<file path="src/rtl/vram_arbiter_if.sv">
// ----------------------------------------------------------------------------
// vram_arbiter_if
// Bundles every signal of the VRAM arbiter except clock and reset.
//   Scanout side : disp_req, disp_addr -> disp_data, disp_valid
//   Host side    : host_valid, host_we, host_addr, host_wdata -> host_ready,
//                  host_rdata, host_rvalid
//   RAM side     : mem_addr, mem_we, mem_wdata (registered) <- mem_rdata
//   Status       : stat_clr -> host_starved, stat_wait
// Modports:
//   slave  - the arbiter (consumes requests, drives RAM and results)
//   master - the environment (scanout, host, RAM model)
// ----------------------------------------------------------------------------
interface vram_arbiter_if #(
    parameter int ADDR_W = 16,
    parameter int DATA_W = 8
);
    logic              disp_req;
    logic [ADDR_W-1:0] disp_addr;
    logic [DATA_W-1:0] disp_data;
    logic              disp_valid;

    logic              host_valid;
    logic              host_ready;
    logic              host_we;
    logic [ADDR_W-1:0] host_addr;
    logic [DATA_W-1:0] host_wdata;
    logic [DATA_W-1:0] host_rdata;
    logic              host_rvalid;

    logic [ADDR_W-1:0] mem_addr;
    logic              mem_we;
    logic [DATA_W-1:0] mem_wdata;
    logic [DATA_W-1:0] mem_rdata;

    logic              host_starved;
    logic              stat_clr;
    logic [15:0]       stat_wait;

    modport slave (
        input  disp_req, disp_addr, host_valid, host_we, host_addr,
               host_wdata, mem_rdata, stat_clr,
        output disp_data, disp_valid, host_ready, host_rdata, host_rvalid,
               mem_addr, mem_we, mem_wdata, host_starved, stat_wait
    );

    modport master (
        output disp_req, disp_addr, host_valid, host_we, host_addr,
               host_wdata, mem_rdata, stat_clr,
        input  disp_data, disp_valid, host_ready, host_rdata, host_rvalid,
               mem_addr, mem_we, mem_wdata, host_starved, stat_wait
    );
endinterface

</file>
<file path="src/rtl/vram_arbiter.sv">
// ----------------------------------------------------------------------------
// vram_arbiter
// Shares one single-port synchronous video RAM between display scanout and a
// host port. Scanout always wins; the host is accepted only in cycles with no
// scanout request. Both read paths have a fixed 3-cycle latency:
//   N   : request sampled
//   N+1 : mem_addr/mem_we presented (registered)
//   N+2 : RAM returns mem_rdata
//   N+3 : disp_data/host_rdata registered with their valid
// A two-stage owner tag follows each RAM access so returned data lands on the
// correct port.
// Ports:
//   clk_pixel - pixel clock, all logic on rising edge
//   reset     - asynchronous active-high reset
//   bus       - vram_arbiter_if.slave (scanout, host, RAM and status signals)
// Parameters:
//   ADDR_W, DATA_W - RAM address/word widths (must match the interface)
//   STARVE_LIMIT   - host wait cycles before host_starved (1..255)
// ----------------------------------------------------------------------------
module vram_arbiter #(
    parameter int ADDR_W       = 16,
    parameter int DATA_W       = 8,
    parameter int STARVE_LIMIT = 8
) (
    input logic           clk_pixel,
    input logic           reset,
    vram_arbiter_if.slave bus
);

    typedef enum logic [1:0] {
        TAG_NONE = 2'd0,
        TAG_DISP = 2'd1,
        TAG_HOST = 2'd2
    } tag_t;

    localparam logic [7:0] LIMIT = 8'(STARVE_LIMIT);

    // Registered state
    logic [ADDR_W-1:0] mem_addr_reg,   mem_addr_next;
    logic              mem_we_reg,     mem_we_next;
    logic [DATA_W-1:0] mem_wdata_reg,  mem_wdata_next;
    tag_t              tag_s1_reg,     tag_s1_next;
    tag_t              tag_s2_reg;
    logic [DATA_W-1:0] disp_data_reg,  disp_data_next;
    logic              disp_valid_reg, disp_valid_next;
    logic [DATA_W-1:0] host_rdata_reg, host_rdata_next;
    logic              host_rvalid_reg, host_rvalid_next;
    logic [7:0]        wait_cnt_reg,   wait_cnt_next;
    logic              starved_reg,    starved_next;
    logic [15:0]       stat_wait_reg,  stat_wait_next;

    logic host_accept;
    logic host_wait;

    // Display has absolute priority, so the host is ready exactly when the
    // scanout is idle. This stays combinational even during reset.
    assign bus.host_ready = !bus.disp_req;
    assign host_accept    = bus.host_valid && !bus.disp_req;
    assign host_wait      = bus.host_valid && bus.disp_req;

    // RAM request stage
    always_comb begin
        mem_addr_next  = mem_addr_reg;
        mem_wdata_next = mem_wdata_reg;
        mem_we_next    = 1'b0;
        tag_s1_next    = TAG_NONE;
        if (bus.disp_req) begin
            mem_addr_next = bus.disp_addr;
            tag_s1_next   = TAG_DISP;
        end else if (host_accept) begin
            mem_addr_next = bus.host_addr;
            if (bus.host_we) begin
                mem_we_next    = 1'b1;
                mem_wdata_next = bus.host_wdata;
            end else begin
                tag_s1_next = TAG_HOST;
            end
        end
    end

    // Return routing: tag_s2 lines up with mem_rdata from the RAM. Data
    // registers only load for their own owner, so they hold otherwise.
    always_comb begin
        disp_data_next   = disp_data_reg;
        host_rdata_next  = host_rdata_reg;
        disp_valid_next  = 1'b0;
        host_rvalid_next = 1'b0;
        case (tag_s2_reg)
            TAG_DISP: begin
                disp_valid_next = 1'b1;
                disp_data_next  = bus.mem_rdata;
            end
            TAG_HOST: begin
                host_rvalid_next = 1'b1;
                host_rdata_next  = bus.mem_rdata;
            end
            default: ;
        endcase
    end

    // Starvation and statistics
    always_comb begin
        wait_cnt_next = 8'd0;
        if (host_wait) begin
            wait_cnt_next = (wait_cnt_reg == LIMIT) ? wait_cnt_reg
                                                    : wait_cnt_reg + 8'd1;
        end

        // Flag goes high the cycle after the counter sits at the limit while
        // the host is still waiting, and drops the cycle after the host is
        // accepted or withdraws.
        starved_next = host_wait && (wait_cnt_reg == LIMIT);

        stat_wait_next = stat_wait_reg;
        if (bus.stat_clr) begin
            stat_wait_next = 16'd0;
        end else if (host_wait && (stat_wait_reg != 16'hFFFF)) begin
            stat_wait_next = stat_wait_reg + 16'd1;
        end
    end

    always_ff @(posedge clk_pixel or posedge reset) begin
        if (reset) begin
            mem_addr_reg    <= '0;
            mem_we_reg      <= 1'b0;
            mem_wdata_reg   <= '0;
            tag_s1_reg      <= TAG_NONE;
            tag_s2_reg      <= TAG_NONE;
            disp_data_reg   <= '0;
            disp_valid_reg  <= 1'b0;
            host_rdata_reg  <= '0;
            host_rvalid_reg <= 1'b0;
            wait_cnt_reg    <= 8'd0;
            starved_reg     <= 1'b0;
            stat_wait_reg   <= 16'd0;
        end else begin
            mem_addr_reg    <= mem_addr_next;
            mem_we_reg      <= mem_we_next;
            mem_wdata_reg   <= mem_wdata_next;
            tag_s1_reg      <= tag_s1_next;
            tag_s2_reg      <= tag_s1_reg;
            disp_data_reg   <= disp_data_next;
            disp_valid_reg  <= disp_valid_next;
            host_rdata_reg  <= host_rdata_next;
            host_rvalid_reg <= host_rvalid_next;
            wait_cnt_reg    <= wait_cnt_next;
            starved_reg     <= starved_next;
            stat_wait_reg   <= stat_wait_next;
        end
    end

    assign bus.mem_addr     = mem_addr_reg;
    assign bus.mem_we       = mem_we_reg;
    assign bus.mem_wdata    = mem_wdata_reg;
    assign bus.disp_data    = disp_data_reg;
    assign bus.disp_valid   = disp_valid_reg;
    assign bus.host_rdata   = host_rdata_reg;
    assign bus.host_rvalid  = host_rvalid_reg;
    assign bus.host_starved = starved_reg;
    assign bus.stat_wait    = stat_wait_reg;

endmodule

</file>
<file path="src/flat_wrapper.sv">
// flat-port wrapper written by rule: the top's interface ports become plain ports
module vram_arbiter_flat 
#(
    parameter int ADDR_W       = 16,
    parameter int DATA_W       = 8,
    parameter int STARVE_LIMIT = 8
)
  (clk_pixel, reset, bus_disp_req, bus_disp_addr, bus_host_valid, bus_host_we, bus_host_addr, bus_host_wdata, bus_mem_rdata, bus_stat_clr, bus_disp_data, bus_disp_valid, bus_host_ready, bus_host_rdata, bus_host_rvalid, bus_mem_addr, bus_mem_we, bus_mem_wdata, bus_host_starved, bus_stat_wait);
  vram_arbiter_if #(.ADDR_W(ADDR_W), .DATA_W(DATA_W)) bus_i ();
  input logic clk_pixel;
  input logic reset;
  input wire logic [$bits(bus_i.disp_req)-1:0] bus_disp_req;
  input wire logic [$bits(bus_i.disp_addr)-1:0] bus_disp_addr;
  input wire logic [$bits(bus_i.host_valid)-1:0] bus_host_valid;
  input wire logic [$bits(bus_i.host_we)-1:0] bus_host_we;
  input wire logic [$bits(bus_i.host_addr)-1:0] bus_host_addr;
  input wire logic [$bits(bus_i.host_wdata)-1:0] bus_host_wdata;
  input wire logic [$bits(bus_i.mem_rdata)-1:0] bus_mem_rdata;
  input wire logic [$bits(bus_i.stat_clr)-1:0] bus_stat_clr;
  output wire logic [$bits(bus_i.disp_data)-1:0] bus_disp_data;
  output wire logic [$bits(bus_i.disp_valid)-1:0] bus_disp_valid;
  output wire logic [$bits(bus_i.host_ready)-1:0] bus_host_ready;
  output wire logic [$bits(bus_i.host_rdata)-1:0] bus_host_rdata;
  output wire logic [$bits(bus_i.host_rvalid)-1:0] bus_host_rvalid;
  output wire logic [$bits(bus_i.mem_addr)-1:0] bus_mem_addr;
  output wire logic [$bits(bus_i.mem_we)-1:0] bus_mem_we;
  output wire logic [$bits(bus_i.mem_wdata)-1:0] bus_mem_wdata;
  output wire logic [$bits(bus_i.host_starved)-1:0] bus_host_starved;
  output wire logic [$bits(bus_i.stat_wait)-1:0] bus_stat_wait;
  assign bus_i.disp_req = bus_disp_req;
  assign bus_i.disp_addr = bus_disp_addr;
  assign bus_i.host_valid = bus_host_valid;
  assign bus_i.host_we = bus_host_we;
  assign bus_i.host_addr = bus_host_addr;
  assign bus_i.host_wdata = bus_host_wdata;
  assign bus_i.mem_rdata = bus_mem_rdata;
  assign bus_i.stat_clr = bus_stat_clr;
  assign bus_disp_data = bus_i.disp_data;
  assign bus_disp_valid = bus_i.disp_valid;
  assign bus_host_ready = bus_i.host_ready;
  assign bus_host_rdata = bus_i.host_rdata;
  assign bus_host_rvalid = bus_i.host_rvalid;
  assign bus_mem_addr = bus_i.mem_addr;
  assign bus_mem_we = bus_i.mem_we;
  assign bus_mem_wdata = bus_i.mem_wdata;
  assign bus_host_starved = bus_i.host_starved;
  assign bus_stat_wait = bus_i.stat_wait;
  vram_arbiter #(.ADDR_W(ADDR_W), .DATA_W(DATA_W), .STARVE_LIMIT(STARVE_LIMIT)) u_core (.clk_pixel(clk_pixel), .reset(reset), .bus(bus_i));
endmodule
</file>
<file path="config.mk">
export PLATFORM = asap7
export DESIGN_NAME = vram_arbiter_flat
export DESIGN_NICKNAME = d
export VERILOG_FILES = /design/src/rtl/vram_arbiter_if.sv /design/src/rtl/vram_arbiter.sv /design/src/flat_wrapper.sv
export SDC_FILE = /design/constraint.sdc
export NUM_CORES = 1
export LEC_CHECK = 0
export BUFFER_PORTS_ARGS = -buffer_cell BUFx4_ASAP7_75t_R
export CORE_UTILIZATION = 35
export CORNER = WC
export DETAILED_ROUTE_END_ITERATION = 16
export PLACE_DENSITY = 0.65
export SLEW_MARGIN = 5
export SYNTH_ARGS = -nofsm -noshare
export SYNTH_HDL_FRONTEND = slang
export SYNTH_SLANG_ARGS = --single-unit
</file>
<file path="constraint.sdc">
# times in ps, capacitances in fF
create_clock -name clk_pixel -period 560 [get_ports clk_pixel]
set_input_delay 168 -clock clk_pixel [delete_from_list [all_inputs] [get_ports clk_pixel]]
set_output_delay 168 -clock clk_pixel [all_outputs]
set_load 5 [all_outputs]
</file>
**Word-level counts from Yosys, hierarchy flattened**

Index checks and enable logic that the tools add are counted.

- Logic and storage cells: 42
- Output and inout bits: 61
- Flip-flop bits (word level): 72
- Bits of input ports: 54

- $add $sub $neg: 2
- Equality and inequality tests: 5
- Reductions and logical operators: 8
- Mux-type cells: 14
- Bitwise operators: 1

Operator list:

| cell | number |
|---|---|
| 16-bit 2-to-1 mux | 4 |
| 16-bit by 1-bit adder with 16-bit output, second input constant | 1 |
| 8-bit 2-to-1 mux | 2 |
| 16-bit inequality test, second input constant | 1 |
| 8-bit by 1-bit adder with 8-bit output, second input constant | 1 |
| 8-bit by 4-bit == test with 1-bit output, second input constant | 1 |
| 2-bit 2-to-1 mux | 3 |
| 1-bit 2-to-1 mux | 5 |
| 1-bit logical AND | 4 |
| 2-bit nonzero test | 2 |
| 3-bit AND reduction | 1 |
| 2-bit by 1-bit == test with 1-bit output, second input constant | 1 |
| 2-bit == test, second input constant | 1 |
| 2-bit inequality test, second input constant | 1 |
| 1-bit logical NOT | 1 |
| 1-bit NOT | 1 |

**Logic depth before layout (Yosys ltp)**

Gate-level depths: netlist of the first run.

- Depth after elaboration: 4
- Depth in mapped cells: 7
- Gate-level depth less buffers: 5

**Worst setup path before layout of the first run**

Ideal clock, no wire load.

- Path kind: input-to-output
- Start: input bus_disp_req
- End: output bus_host_ready
- Path buffers: 2
- Stages on the path: 3
- Required time: 392.0 ps
- Setup slack: 68.7 ps
- Arrival: 323.3 ps
- Cell sequence: BUFx2 > INVx1 > BUFx2

- Word-level cells in the longest chain between the ends: 1

RTL lines:

| item | line | source |
|---|---|---|
| from (decl) | flat_wrapper.sv:12 | `input wire logic [$bits(bus_i.disp_req)-1:0] bus_disp_req;` |
| 1-bit logical NOT | vram_arbiter.sv:57 | `assign bus.host_ready = !bus.disp_req;` |
| to (decl) | flat_wrapper.sv:22 | `output wire logic [$bits(bus_i.host_ready)-1:0] bus_host_ready;` |

Every way passes these cells.

**Final worst setup path of the first run**

- Start: register u_core.stat_wait_reg[0] (netlist: u_core.bus.stat_wait[0])
- End: output bus_stat_wait[0]

RTL lines:

| item | line | source |
|---|---|---|
| from (decl) | vram_arbiter.sv:50 | `logic [15:0] stat_wait_reg, stat_wait_next;` |
| from (signal assigned) | vram_arbiter.sv:148 | `stat_wait_reg <= stat_wait_next;` |
| to (decl) | flat_wrapper.sv:29 | `output wire logic [$bits(bus_i.stat_wait)-1:0] bus_stat_wait;` |

No word-level cell between the ends.

==> impl_summary.log, run 1 <==
[metrics] number of nets in the layout: 597
[metrics] total die area: 197 sq um
[metrics] number of buffers and inverters on the critical path: 2
[metrics] Skew-Pair Late Insertion Delay: 89 ps
[metrics] hold wc startpoint: u_core.tag_s1_reg[0]
[metrics] design internal power: 0.180 mW
[metrics] Inserted Clock Buffers: 9
[metrics] setup repair after global routing missed its margin: no
[metrics] dominant cell type by area after synthesis: DFFASRHQNx1_ASAP7_75t_R
[metrics] first-pass GRT wire length: about 1.7 mm
[metrics] arrival time at the worst endpoint: just over 300 ps
[metrics] Crit path required time: 392 ps
[metrics] r2r startpoint: u_core.bus.stat_wait[1]
[metrics] nature of the critical path startpoint: register
[metrics] area growth from synthesis to layout: 36.6%
[metrics] cell family with the largest share of critical-path delay: flip-flops
[metrics] Gate Count Post-Synth: between 300 and 400
[metrics] Final Hold Violating Endpoints: 0
[metrics] commonest non-fill, non-tap cells in the layout: 123 x BUFx4_ASAP7_75t_R, 72 x DFFASRHQNx1_ASAP7_75t_R, 72 x TIEHIx1_ASAP7_75t_R
[metrics] switching fraction of total power: ~32%
[metrics] highest cell delay on the worst timing path: around 130 ps
[metrics] clock sink count: 72
[metrics] switching power total: 0.0852 mW
[metrics] post-synthesis sequential area ratio: 53.9%
[metrics] placement row count: 44
[metrics] period utilization: 85.0%
[metrics] post-route worst hold slack: 63.8 ps
[metrics] Setup CP Type: register to output pin
[metrics] share of power burned in the clock network: approximately 30%
[metrics] worst min-delay path endpoint: u_core.tag_s2_reg[0]
[metrics] cell types occupying the most area after synthesis: DFFASRHQNx1_ASAP7_75t_R 54%, OA21x2_ASAP7_75t_R 8.5%, INVx1_ASAP7_75t_R 6.2%, OR3x1_ASAP7_75t_R 4.8%, AND2x2_ASAP7_75t_R 4.5%
[metrics] TNS Setup: 0 ps
[metrics] Routed WL per cell: about 1.7 um
[metrics] fmax: 2100 MHz
[metrics] nature of the critical path endpoint: output pin
[metrics] number of iterations in the first detailed-routing pass: 2
[metrics] Starting Density: 35.6%
[metrics] violation count after the first detailed-routing iteration: 33
[metrics] via count of the first global-routing pass: roughly 3600
[metrics] worst-case vdd ir drop: 1.19 mV
[metrics] count of filler cells inserted in the layout: 800
[metrics] Crit Reg-Reg Endpoint: u_core.bus.stat_wait[14]
[metrics] result of the run: complete, no violations
[metrics] share of flip-flops with an asynchronous set or reset after synthesis: 100%
[metrics] Worst path slowest cell: DFFASRHQNx1_ASAP7_75t_R
[metrics] port bufs: 114
[metrics] via density per instance: 5.73
[metrics] pins over their slew limit: 0
[metrics] WL final: 1.06 mm
[metrics] final setup violation count: 0
[metrics] root cell of the clock tree: BUFx4_ASAP7_75t_R
[metrics] post-synthesis register bit count: 72
[metrics] weighted congestion reported at the end of routability-driven placement: 0.539
[metrics] post-synth cell types: 27
[metrics] horizontal die dimension: 14.0 um
[metrics] I/O pin total: 115
[metrics] Slew headroom: between 40 and 50%
[metrics] commonest non-fill, non-tap cell in the layout: BUFx4_ASAP7_75t_R
[metrics] mean area per synthesized cell: 0.143 sq um
[metrics] hold-critical path depth: 1
[metrics] largest net degree at the start of global routing: 38
[metrics] internal reg-to-reg setup slack: approximately 110 ps
[metrics] maximum fanout along the worst path: 6
[metrics] core area: 142 sq um
[metrics] vias after detailed routing: 3646
[metrics] total power per unit cell area: 3840 nW/um^2
[metrics] P_leak: ~730 nW
[metrics] combined global-route utilization of all metal layers: 6.81%
[metrics] top_reg_cell synth: DFFASRHQNx1_ASAP7_75t_R
[metrics] sequential cell fraction of total power: 39.8%
[metrics] global route total overflow: 0
[metrics] Vert. Die Dim: 14.0 um
[metrics] number of max-capacitance violations reported: 0
[metrics] post-detailed-route count of antenna-violating nets: 0
[metrics] clock buffer depth: 2
[metrics] post-layout min period: approximately 480 ps
[metrics] total half-perimeter wirelength after legalization and detailed placement: 835 um
[metrics] total of hold buffers inserted after clock tree synthesis: 0
[metrics] total of cells resized after clock tree synthesis: 0
[metrics] cell area after technology mapping: between 50 and 60 sq um
[metrics] slew at the pin closest to its max-slew limit: 177 ps
[metrics] number of warnings printed during yosys synthesis: 1
[metrics] post-CTS clock slew at the launch and capture registers of the worst setup and hold paths: 34 ps
[metrics] fraction of post-synthesis cell area in the top cell type by area: ~54%
[metrics] H-tree Lvls: 3
[metrics] relative contribution of combinational cells to total power: slightly above 30%
[metrics] Layout Skew: 5.37 ps
[metrics] CTS tree: done
[metrics] path class of the lowest-slack min-delay path: register to register
[metrics] r2r worst-path depth: 5
[metrics] cell-by-cell listing of the critical path: INVx1, BUFx4
[metrics] proportion of layout cells with a drive suffix above 1: 40.7%
[metrics] DRC violations left: 0
[metrics] setup fix buffers added after clock tree synthesis: 0
[metrics] Diodes inserted: 0
synth_stat cells, types with 2 or more instances:
master / instances
AND4x1_ASAP7_75t_R: 2
XOR2x2_ASAP7_75t_R: 3
AOI21x1_ASAP7_75t_R: 4
AND2x2_ASAP7_75t_R: 26
DFFASRHQNx1_ASAP7_75t_R: 72
XNOR2x2_ASAP7_75t_R: 2
OR3x1_ASAP7_75t_R: 28
XNOR2x1_ASAP7_75t_R: 2
OR4x1_ASAP7_75t_R: 8
NOR2x1_ASAP7_75t_R: 21
OA211x2_ASAP7_75t_R: 2
NAND2x1_ASAP7_75t_R: 6
AND3x1_ASAP7_75t_R: 8
AO21x1_ASAP7_75t_R: 21
NOR3x1_ASAP7_75t_R: 2
OAI21x1_ASAP7_75t_R: 6
BUFx2_ASAP7_75t_R: 11
OA21x2_ASAP7_75t_R: 42
BUFx3_ASAP7_75t_R: 2
OR2x2_ASAP7_75t_R: 9
INVx1_ASAP7_75t_R: 72
worst max-delay path by stage:
stage                          endpoint  depth (start not counted)                    start  slack, ps
5_1_grt                bus_stat_wait[0]                          2  u_core.bus.stat_wait[0]         68
3_5_place_dp   u_core.bus.stat_wait[10]                          6             bus_disp_req         95
3_3_place_gp   u_core.bus.stat_wait[10]                          6             bus_disp_req         99
4_1_cts                bus_stat_wait[0]                          2  u_core.bus.stat_wait[0]         79
6_report               bus_stat_wait[0]                          2  u_core.bus.stat_wait[0]         84
2_1_floorplan   u_core.bus.disp_data[0]                          1                    reset         62
cells by family (layout without fill, tap and decap cells):
| group | Yosys count | count (layout) | share of synthesized area [%] |
|---|---|---|---|
| other cells | 1 | 72 | 0.0864 |
| simple gates | 113 | 113 | 20.3 |
| compound gates | 76 | 76 | 15.2 |
| xor+xnor | 7 | 7 | 2.27 |
| flops | 72 | 72 | 53.9 |
| buf+inv | 86 | 208 | 8.26 |
through the flow:
stage	setup WS, ps	total power [mW]	util [%]	cell area, sq um	std cells
floorplan	62.4	0.160	-	53.8	426
global placement	99.2	0.188	47.4	67.4	620
detailed placement	94.8	0.189	47.4	67.4	620
CTS	79.3	0.268	48.6	69.2	636
global route	67.8	0.275	48.6	69.2	636
finish	83.9	0.266	48.6	69.2	636
layout make-up:
class | count | area (sq um) | share of cell area, %
Tie cell | 72 | 3.15 | 4.55
Multi-Input combinational cell | 196 | 19.1 | 27.7
Clock buffer | 14 | 1.59 | 2.30
Sequential cell | 72 | 27.3 | 39.5
Timing Repair Buffer | 119 | 12.1 | 17.4
Inverter | 73 | 3.24 | 4.68
Clock inverter | 2 | 0.146 | 0.211
Tap cell | 88 | 2.57 | 3.71
layer usage:
metal / vias to the layer above / routed length (um) / GRT usage, %
M2: 1964 / 402 / 14.5
M1: 1422 / - / -
M6: 0 / 0 / 0
M5: 0 / 52 / 2.84
M4: 63 / 99 / 3.03
M3: 197 / 502 / 13.2
M7: - / 0 / 0
power by group through the flow:
stage,registers (mW),clock network [mW],logic [mW]
final,0.106,0.0794,0.0804
after global routing,0.106,0.0847,0.0841
after CTS,0.106,0.0811,0.0811
after detailed placement,0.108,0,0.0810
after global placement,0.108,0,0.0804
after floorplan,0.107,0,0.0525
No activity file was read; power rests on OpenSTA's default activity.
==> inputs of run 2 (changes only) <==
Settings changed: CORE_UTILIZATION 35 to 45, GPL_TIMING_DRIVEN set to 0, PLACE_DENSITY 0.65 to 0.77.
==> run 2 against run 1 <==
Worst hold slack worse by 4.3 ps. Die area down 19%. Via count up 1.2%. Global-route usage up 1.3 points. Combinational power up 2%. Sequential share of layout area down 0.38 points. Maximum frequency down 12%. Flip-flop and latch count unchanged. Total power down 0.24%. Sequential power about the same. Clock power down 2%. First-iteration DRC count rose to 3.4 times the previous value. Critical path type is now primary input to output pin. Critical endpoint is now bus_host_ready.
==> impl_summary.log, run 2 (same netlist as run 1, synthesis figures left out) <==
[metrics] result of the run: complete, no violations
[metrics] Worst path slowest cell: BUFx4_ASAP7_75t_R
[metrics] hold wc startpoint: u_core.tag_s1_reg[1]
[metrics] Vert. Die Dim: 12.6 um
[metrics] most used cell along the critical path: BUFx4_ASAP7_75t_R
[metrics] period utilization: 96.4%
[metrics] Setup CP Type: primary input to output pin
[metrics] total die area: 159 sq um
[metrics] nature of the critical path startpoint: primary input
[metrics] combined global-route utilization of all metal layers: 8.08%
[metrics] via count of the first global-routing pass: around 3600
[metrics] cell-by-cell listing of the critical path: BUFx4, BUFx2, INVx3, BUFx4
[metrics] H-tree Lvls: 3
[metrics] weighted congestion reported at the end of routability-driven placement: approximately 0.56
[metrics] first-pass GRT wire length: about 1.7 mm
[metrics] Crit Reg-Reg Endpoint: u_core.bus.stat_wait[10]
[metrics] clock buffer depth: 2
[metrics] number of max-capacitance violations reported: 0
[metrics] post-CTS clock slew at the launch and capture registers of the worst setup and hold paths: 53 ps
[metrics] Final Hold Violating Endpoints: 0
[metrics] highest cell delay on the worst timing path: 62 ps
[metrics] vias after detailed routing: 3689
[metrics] port bufs: 112
[metrics] Slew headroom: 64.2%
[metrics] pins over their slew limit: 0
[metrics] final critical-path setup slack: 20.3 ps
[metrics] setup repair after global routing missed its margin: no
[metrics] violation count after the first detailed-routing iteration: 113
[metrics] clock sink count: between 70 and 80
[metrics] Place WS: -52.4 ps
[metrics] number of nets in the layout: 605
[metrics] post-layout min period: about 540 ps
[metrics] WL final: 1.02 mm
[metrics] internal reg-to-reg setup slack: about 110 ps
[metrics] r2r startpoint: u_core.bus.stat_wait[0]
[metrics] number of iterations in the first detailed-routing pass: 3
[metrics] CTS tree: done
[metrics] r2r worst-path depth: 6
[metrics] final cell area excluding filler cells: 69.9 sq um
[metrics] Post-Place Cell Area: between 60 and 70 sq um
[metrics] Skew-Pair Late Insertion Delay: 94 ps
[metrics] commonest non-fill, non-tap cell in the layout: BUFx4_ASAP7_75t_R
[metrics] arrival time at the worst endpoint: around 370 ps
[metrics] final setup violation count: 0
[metrics] Diodes inserted: 0
[metrics] P_leak: 755 nW
[metrics] I/O pin total: 115
[metrics] commonest non-fill, non-tap cells in the layout: 112 x BUFx4_ASAP7_75t_R, 72 x DFFASRHQNx1_ASAP7_75t_R, 72 x TIEHIx1_ASAP7_75t_R
[metrics] DRC violations left: 0
[metrics] Layout Skew: around 8.6 ps
[metrics] Design Power: 0.265 mW
[metrics] nature of the critical path endpoint: output pin
[metrics] total half-perimeter wirelength after legalization and detailed placement: approximately 820 um
[metrics] post-detailed-route count of antenna-violating nets: 0
[metrics] setup fix buffers added after clock tree synthesis: 0
[metrics] total power per unit cell area: 3790 nW/um^2
[metrics] root cell of the clock tree: BUFx2_ASAP7_75t_R
[metrics] Starting Density: 46.9%
[metrics] core area: between 100 and 150 sq um
[metrics] total of hold buffers inserted after clock tree synthesis: 0
[metrics] Crit path required time: 392 ps
[metrics] Setup crit end: bus_host_ready
[metrics] slew at the pin closest to its max-slew limit: around 110 ps
[metrics] final core utilization: 64.7%
[metrics] start point of the critical path: bus_disp_req
[metrics] maximum fanout along the worst path: 18
[metrics] Inserted Clock Buffers: 9
[metrics] global route total overflow: 0
[metrics] post-route worst hold slack: 59.4 ps
[metrics] area growth from synthesis to layout: 37.9%
[metrics] Routed WL per cell: 1.62 um
[metrics] largest net degree at the start of global routing: 21
[metrics] via density per instance: between 5 and 6
[metrics] fmax: 1850 MHz
[metrics] placement row count: 38
[metrics] proportion of layout cells with a drive suffix above 1: between 40% and 50%
[metrics] path class of the lowest-slack min-delay path: register to register
[metrics] worst-case vdd ir drop: 2.21 mV
[metrics] horizontal die dimension: 12.6 um
[run 2: cell types whose count changed in the layout (fill, tap and decap cells not counted), sizes merged]
cell / before / now
BUF: 133 / 142
INV: 75 / 74
[run 2: final cells by class]
type	count	area [sq um]
repair buffers	115	12.2
fillers	580	38.2
clock inverters	1	0.0729
clock buffers	15	1.63
multi-input cells	196	19.1
tie cells	72	3.15
well taps	76	2.22
inverters	73	3.27
flip-flops and latches	72	27.3
plain buffers	12	0.904
[run 2: timing repair]
action                     4_1_cts  5_1_grt
cloned                           0        0
setup endpoints to repair        1        1
gates resized for setup          1        1
[run 2: critical path: cells and delay by family]
| kind | cells | cell delay, ps |
|---|---|---|
| buffers and inverters | 4 | 197 |
[run 2: routing by layer]
metal | GRT usage [%] | wire length [um] | vias to the layer above
M3 | 15.1 | 473 | 238
M5 | 3.44 | 52 | 2
M6 | 0 | 0 | 0
M4 | 3.85 | 112 | 67
M1 | - | - | 1438
M7 | 0 | 0 | -
M2 | 17.7 | 384 | 1944
[run 2: worst min path at each step]
stage,end,cells after the start,slack [ps]
2_1_floorplan,u_core.tag_s2_reg[0],1,67
3_3_place_gp,u_core.tag_s2_reg[1],1,68
3_5_place_dp,u_core.tag_s2_reg[1],1,68
4_1_cts,u_core.tag_s2_reg[1],1,59
5_1_grt,u_core.tag_s2_reg[1],1,59
6_report,u_core.tag_s2_reg[1],1,59
[run 2: stage by stage]
step                      std cells  TNS (ps)
after floorplan                 426         0
after global routing            632         0
final                           632         0
after CTS                       632         0
after detailed placement        617     -52.4
after global placement          614     -4573
[run 2: where the power goes]
group,internal [mW],leakage (nW),switching [mW],total [mW]
sequential,0.100,165,0.00447,0.105
clock,0.0391,27.9,0.0390,0.0782
combinational,0.0396,562,0.0419,0.0821
==> inputs of run 3 (changes only) <==
Settings changed: CELL_PAD_IN_SITES_DETAIL_PLACEMENT set to 0, CELL_PAD_IN_SITES_GLOBAL_PLACEMENT set to 2, CORE_UTILIZATION 45 to 34, PLACE_DENSITY 0.77 to 0.88.
==> run 3 against run 2 <==
Clock power about the same. Sequential power about the same. Cell area increased by 0.25%. Via count increased by 1.5%. Worst hold slack improved by 2.5 ps. Register-to-register slack got worse by 4 ps.
==> impl_summary.log, run 3 (same netlist as run 1, synthesis figures left out) <==
[metrics] number of max-capacitance violations reported: 0
[metrics] I/O pin total: 115
[metrics] Setup CP Type: primary input to output pin
[metrics] nature of the critical path startpoint: primary input
[metrics] total of hold buffers inserted after clock tree synthesis: 0
[metrics] placement row count: 44
[metrics] CTS tree: done
[metrics] via density per instance: between 5 and 6
[metrics] final critical-path setup slack: 16.9 ps
[metrics] worst min-delay path endpoint: u_core.tag_s2_reg[1]
[metrics] wl on M2: 424 um
[metrics] total half-perimeter wirelength after legalization and detailed placement: 847 um
[metrics] hold wc startpoint: u_core.tag_s1_reg[1]
[metrics] P_leak: 752 nW
[metrics] worst-case vdd ir drop: 1.31 mV
[metrics] sum of M4 wire segment lengths after detailed routing: 125 um
[metrics] first-pass GRT wire length: ~1.8 mm
[metrics] setup repair after global routing missed its margin: no
[metrics] result of the run: complete, no violations
[metrics] Skew-Pair Late Insertion Delay: 93 ps
[metrics] post-layout min period: roughly 540 ps
[metrics] post-detailed-route count of antenna-violating nets: 0
[metrics] commonest non-fill, non-tap cells in the layout: 121 x BUFx4_ASAP7_75t_R, 72 x DFFASRHQNx1_ASAP7_75t_R, 72 x TIEHIx1_ASAP7_75t_R
[metrics] Register Area: 27.3 sq um
[metrics] Crit path required time: 392 ps
[metrics] global route total overflow: 0
[metrics] M3 WL post-DR: 487 um
[metrics] Slew headroom: between 60% and 70%
[metrics] slew at the pin closest to its max-slew limit: roughly 120 ps
[metrics] largest net degree at the start of global routing: 32
[metrics] relative contribution of combinational cells to total power: 31.1%
[metrics] violation count after the first detailed-routing iteration: 72
[metrics] hold-critical path depth: 1
[metrics] period utilization: 97.0%
[metrics] horizontal die dimension: 14.2 um
[metrics] pins over their slew limit: 0
[metrics] cell family with the largest share of critical-path delay: buffers and inverters
[metrics] vias after detailed routing: about 3700
[metrics] number of iterations in the first detailed-routing pass: 3
[metrics] H-tree Lvls: 3
[metrics] Design Power: 0.265 mW
[metrics] via count of the first global-routing pass: 3682
[metrics] total power per unit cell area: 3790 nW/um^2
[metrics] arrival time at the worst endpoint: 375 ps
[metrics] highest cell delay on the worst timing path: 63 ps
[metrics] Layout Skew: 6.11 ps
[metrics] combined global-route utilization of all metal layers: around 7%
[metrics] WL final: 1.11 mm
[metrics] switching fraction of total power: 34.6%
[metrics] DRC violations left: 0
[metrics] Starting Density: 35.1%
[metrics] Final Hold Violating Endpoints: 0
[metrics] number of buffers and inverters on the critical path: 4
[metrics] port bufs: between 100 and 150
[metrics] Inserted Clock Buffers: 9
[metrics] root cell of the clock tree: BUFx4_ASAP7_75t_R
[metrics] total die area: between 200 and 250 sq um
[metrics] fmax: about 1800 MHz
[metrics] core area: around 140 sq um
[metrics] area growth from synthesis to layout: 38.3%
[metrics] share of power burned in the clock network: ~29%
[metrics] nature of the critical path endpoint: output pin
[metrics] path class of the lowest-slack min-delay path: register to register
[metrics] most used cell along the critical path: BUFx4_ASAP7_75t_R
[metrics] design internal power: ~0.17 mW
[metrics] cell-by-cell listing of the critical path: BUFx4, BUFx2, INVx3, BUFx4
[metrics] number of nets in the layout: 604
[metrics] Place WS: -64.0 ps
[metrics] final setup violation count: 0
[metrics] r2r worst-path depth: 5
[metrics] Routed WL per cell: 1.72 um
[metrics] clock buffer depth: 2
[metrics] post-CTS clock slew at the launch and capture registers of the worst setup and hold paths: 37 ps
[metrics] switching power total: just over 0.09 mW
[metrics] area of the multi-input gates: 19.1 sq um
[metrics] Crit Reg-Reg Endpoint: u_core.bus.stat_wait[14]
[metrics] r2r startpoint: u_core.bus.stat_wait[0]
[metrics] count of filler cells inserted in the layout: 830
[metrics] sequential cell fraction of total power: around two fifths
[metrics] Vert. Die Dim: 14.2 um
[metrics] maximum fanout along the worst path: 18
[metrics] clock sink count: 72
[metrics] proportion of layout cells with a drive suffix above 1: around two fifths
[metrics] commonest non-fill, non-tap cell in the layout: BUFx4_ASAP7_75t_R
[metrics] internal reg-to-reg setup slack: 102 ps
[metrics] Diodes inserted: 0
[metrics] weighted congestion reported at the end of routability-driven placement: 0.541
[metrics] Worst path slowest cell: BUFx4_ASAP7_75t_R
==> run 3: changes by cell type in the layout (fill, tap and decap cells not counted), sizes merged <==
cell	delta
BUF	-6
INV	+5
==> run 3: layout make-up <==
| type | instances | share of cell area (%) |
|---|---|---|
| tie | 72 | 4.50 |
| tap | 88 | 3.66 |
| clock buffer | 10 | 1.60 |
| sequential | 72 | 39.0 |
| inverter | 73 | 4.68 |
| multi-input combinational | 196 | 27.3 |
| timing repair buffer | 114 | 17.2 |
| clock inverter | 6 | 0.729 |
| buffer | 12 | 1.29 |
==> run 3: per-layer routing <==
| layer | track usage (%) | vias up | share of wire, % |
|---|---|---|---|
| M6 | 0 | 0 | 0 |
| M3 | 12.5 | 226 | 44 |
| M4 | 3.21 | 70 | 11 |
| M1 | - | 1436 | - |
| M5 | 3.62 | 0 | 6.2 |
| M7 | 0 | - | 0 |
| M2 | 15.5 | 2013 | 38 |
==> run 3: worst max path at each step <==
stage                      start                 endpoint  depth (start not counted)
finish              bus_disp_req           bus_host_ready                          4
global placement           reset  u_core.bus.host_starved                          2
CTS                 bus_disp_req           bus_host_ready                          4
global route        bus_disp_req           bus_host_ready                          4
detailed placement  bus_disp_req           bus_host_ready                          5
floorplan                  reset  u_core.bus.disp_data[0]                          1
==> run 3: per-stage QoR <==
stage | TNS, ps | std cells | utilization, % | hold slack (ps) | cell area (sq um)
floorplan | 0 | 426 | - | 67.2 | 53.8
global placement | -5747 | 626 | 46.9 | 67.5 | 67.8
detailed placement | -64.0 | 628 | 47.4 | 68.1 | 68.4
CTS | 0 | 643 | 48.5 | 61.9 | 70.0
global route | 0 | 643 | 48.5 | 63.0 | 70.0
finish | 0 | 643 | 48.5 | 61.9 | 70.0
==> run 3: what timing repair did <==
action,4_1_cts,5_1_grt
setup buffers,0,0
gates resized for setup,2,0
setup endpoints to repair,1,0
==> run 3: power by group through the flow <==
stage	Combinational [mW]	Sequential, mW	Clock [mW]
2_1_floorplan	0.0525	0.107	0
3_3_place_gp	0.0813	0.108	0
3_5_place_dp	0.0829	0.107	0
4_1_cts	0.0831	0.105	0.0794
5_1_grt	0.0863	0.105	0.0837
6_report	0.0824	0.105	0.0779
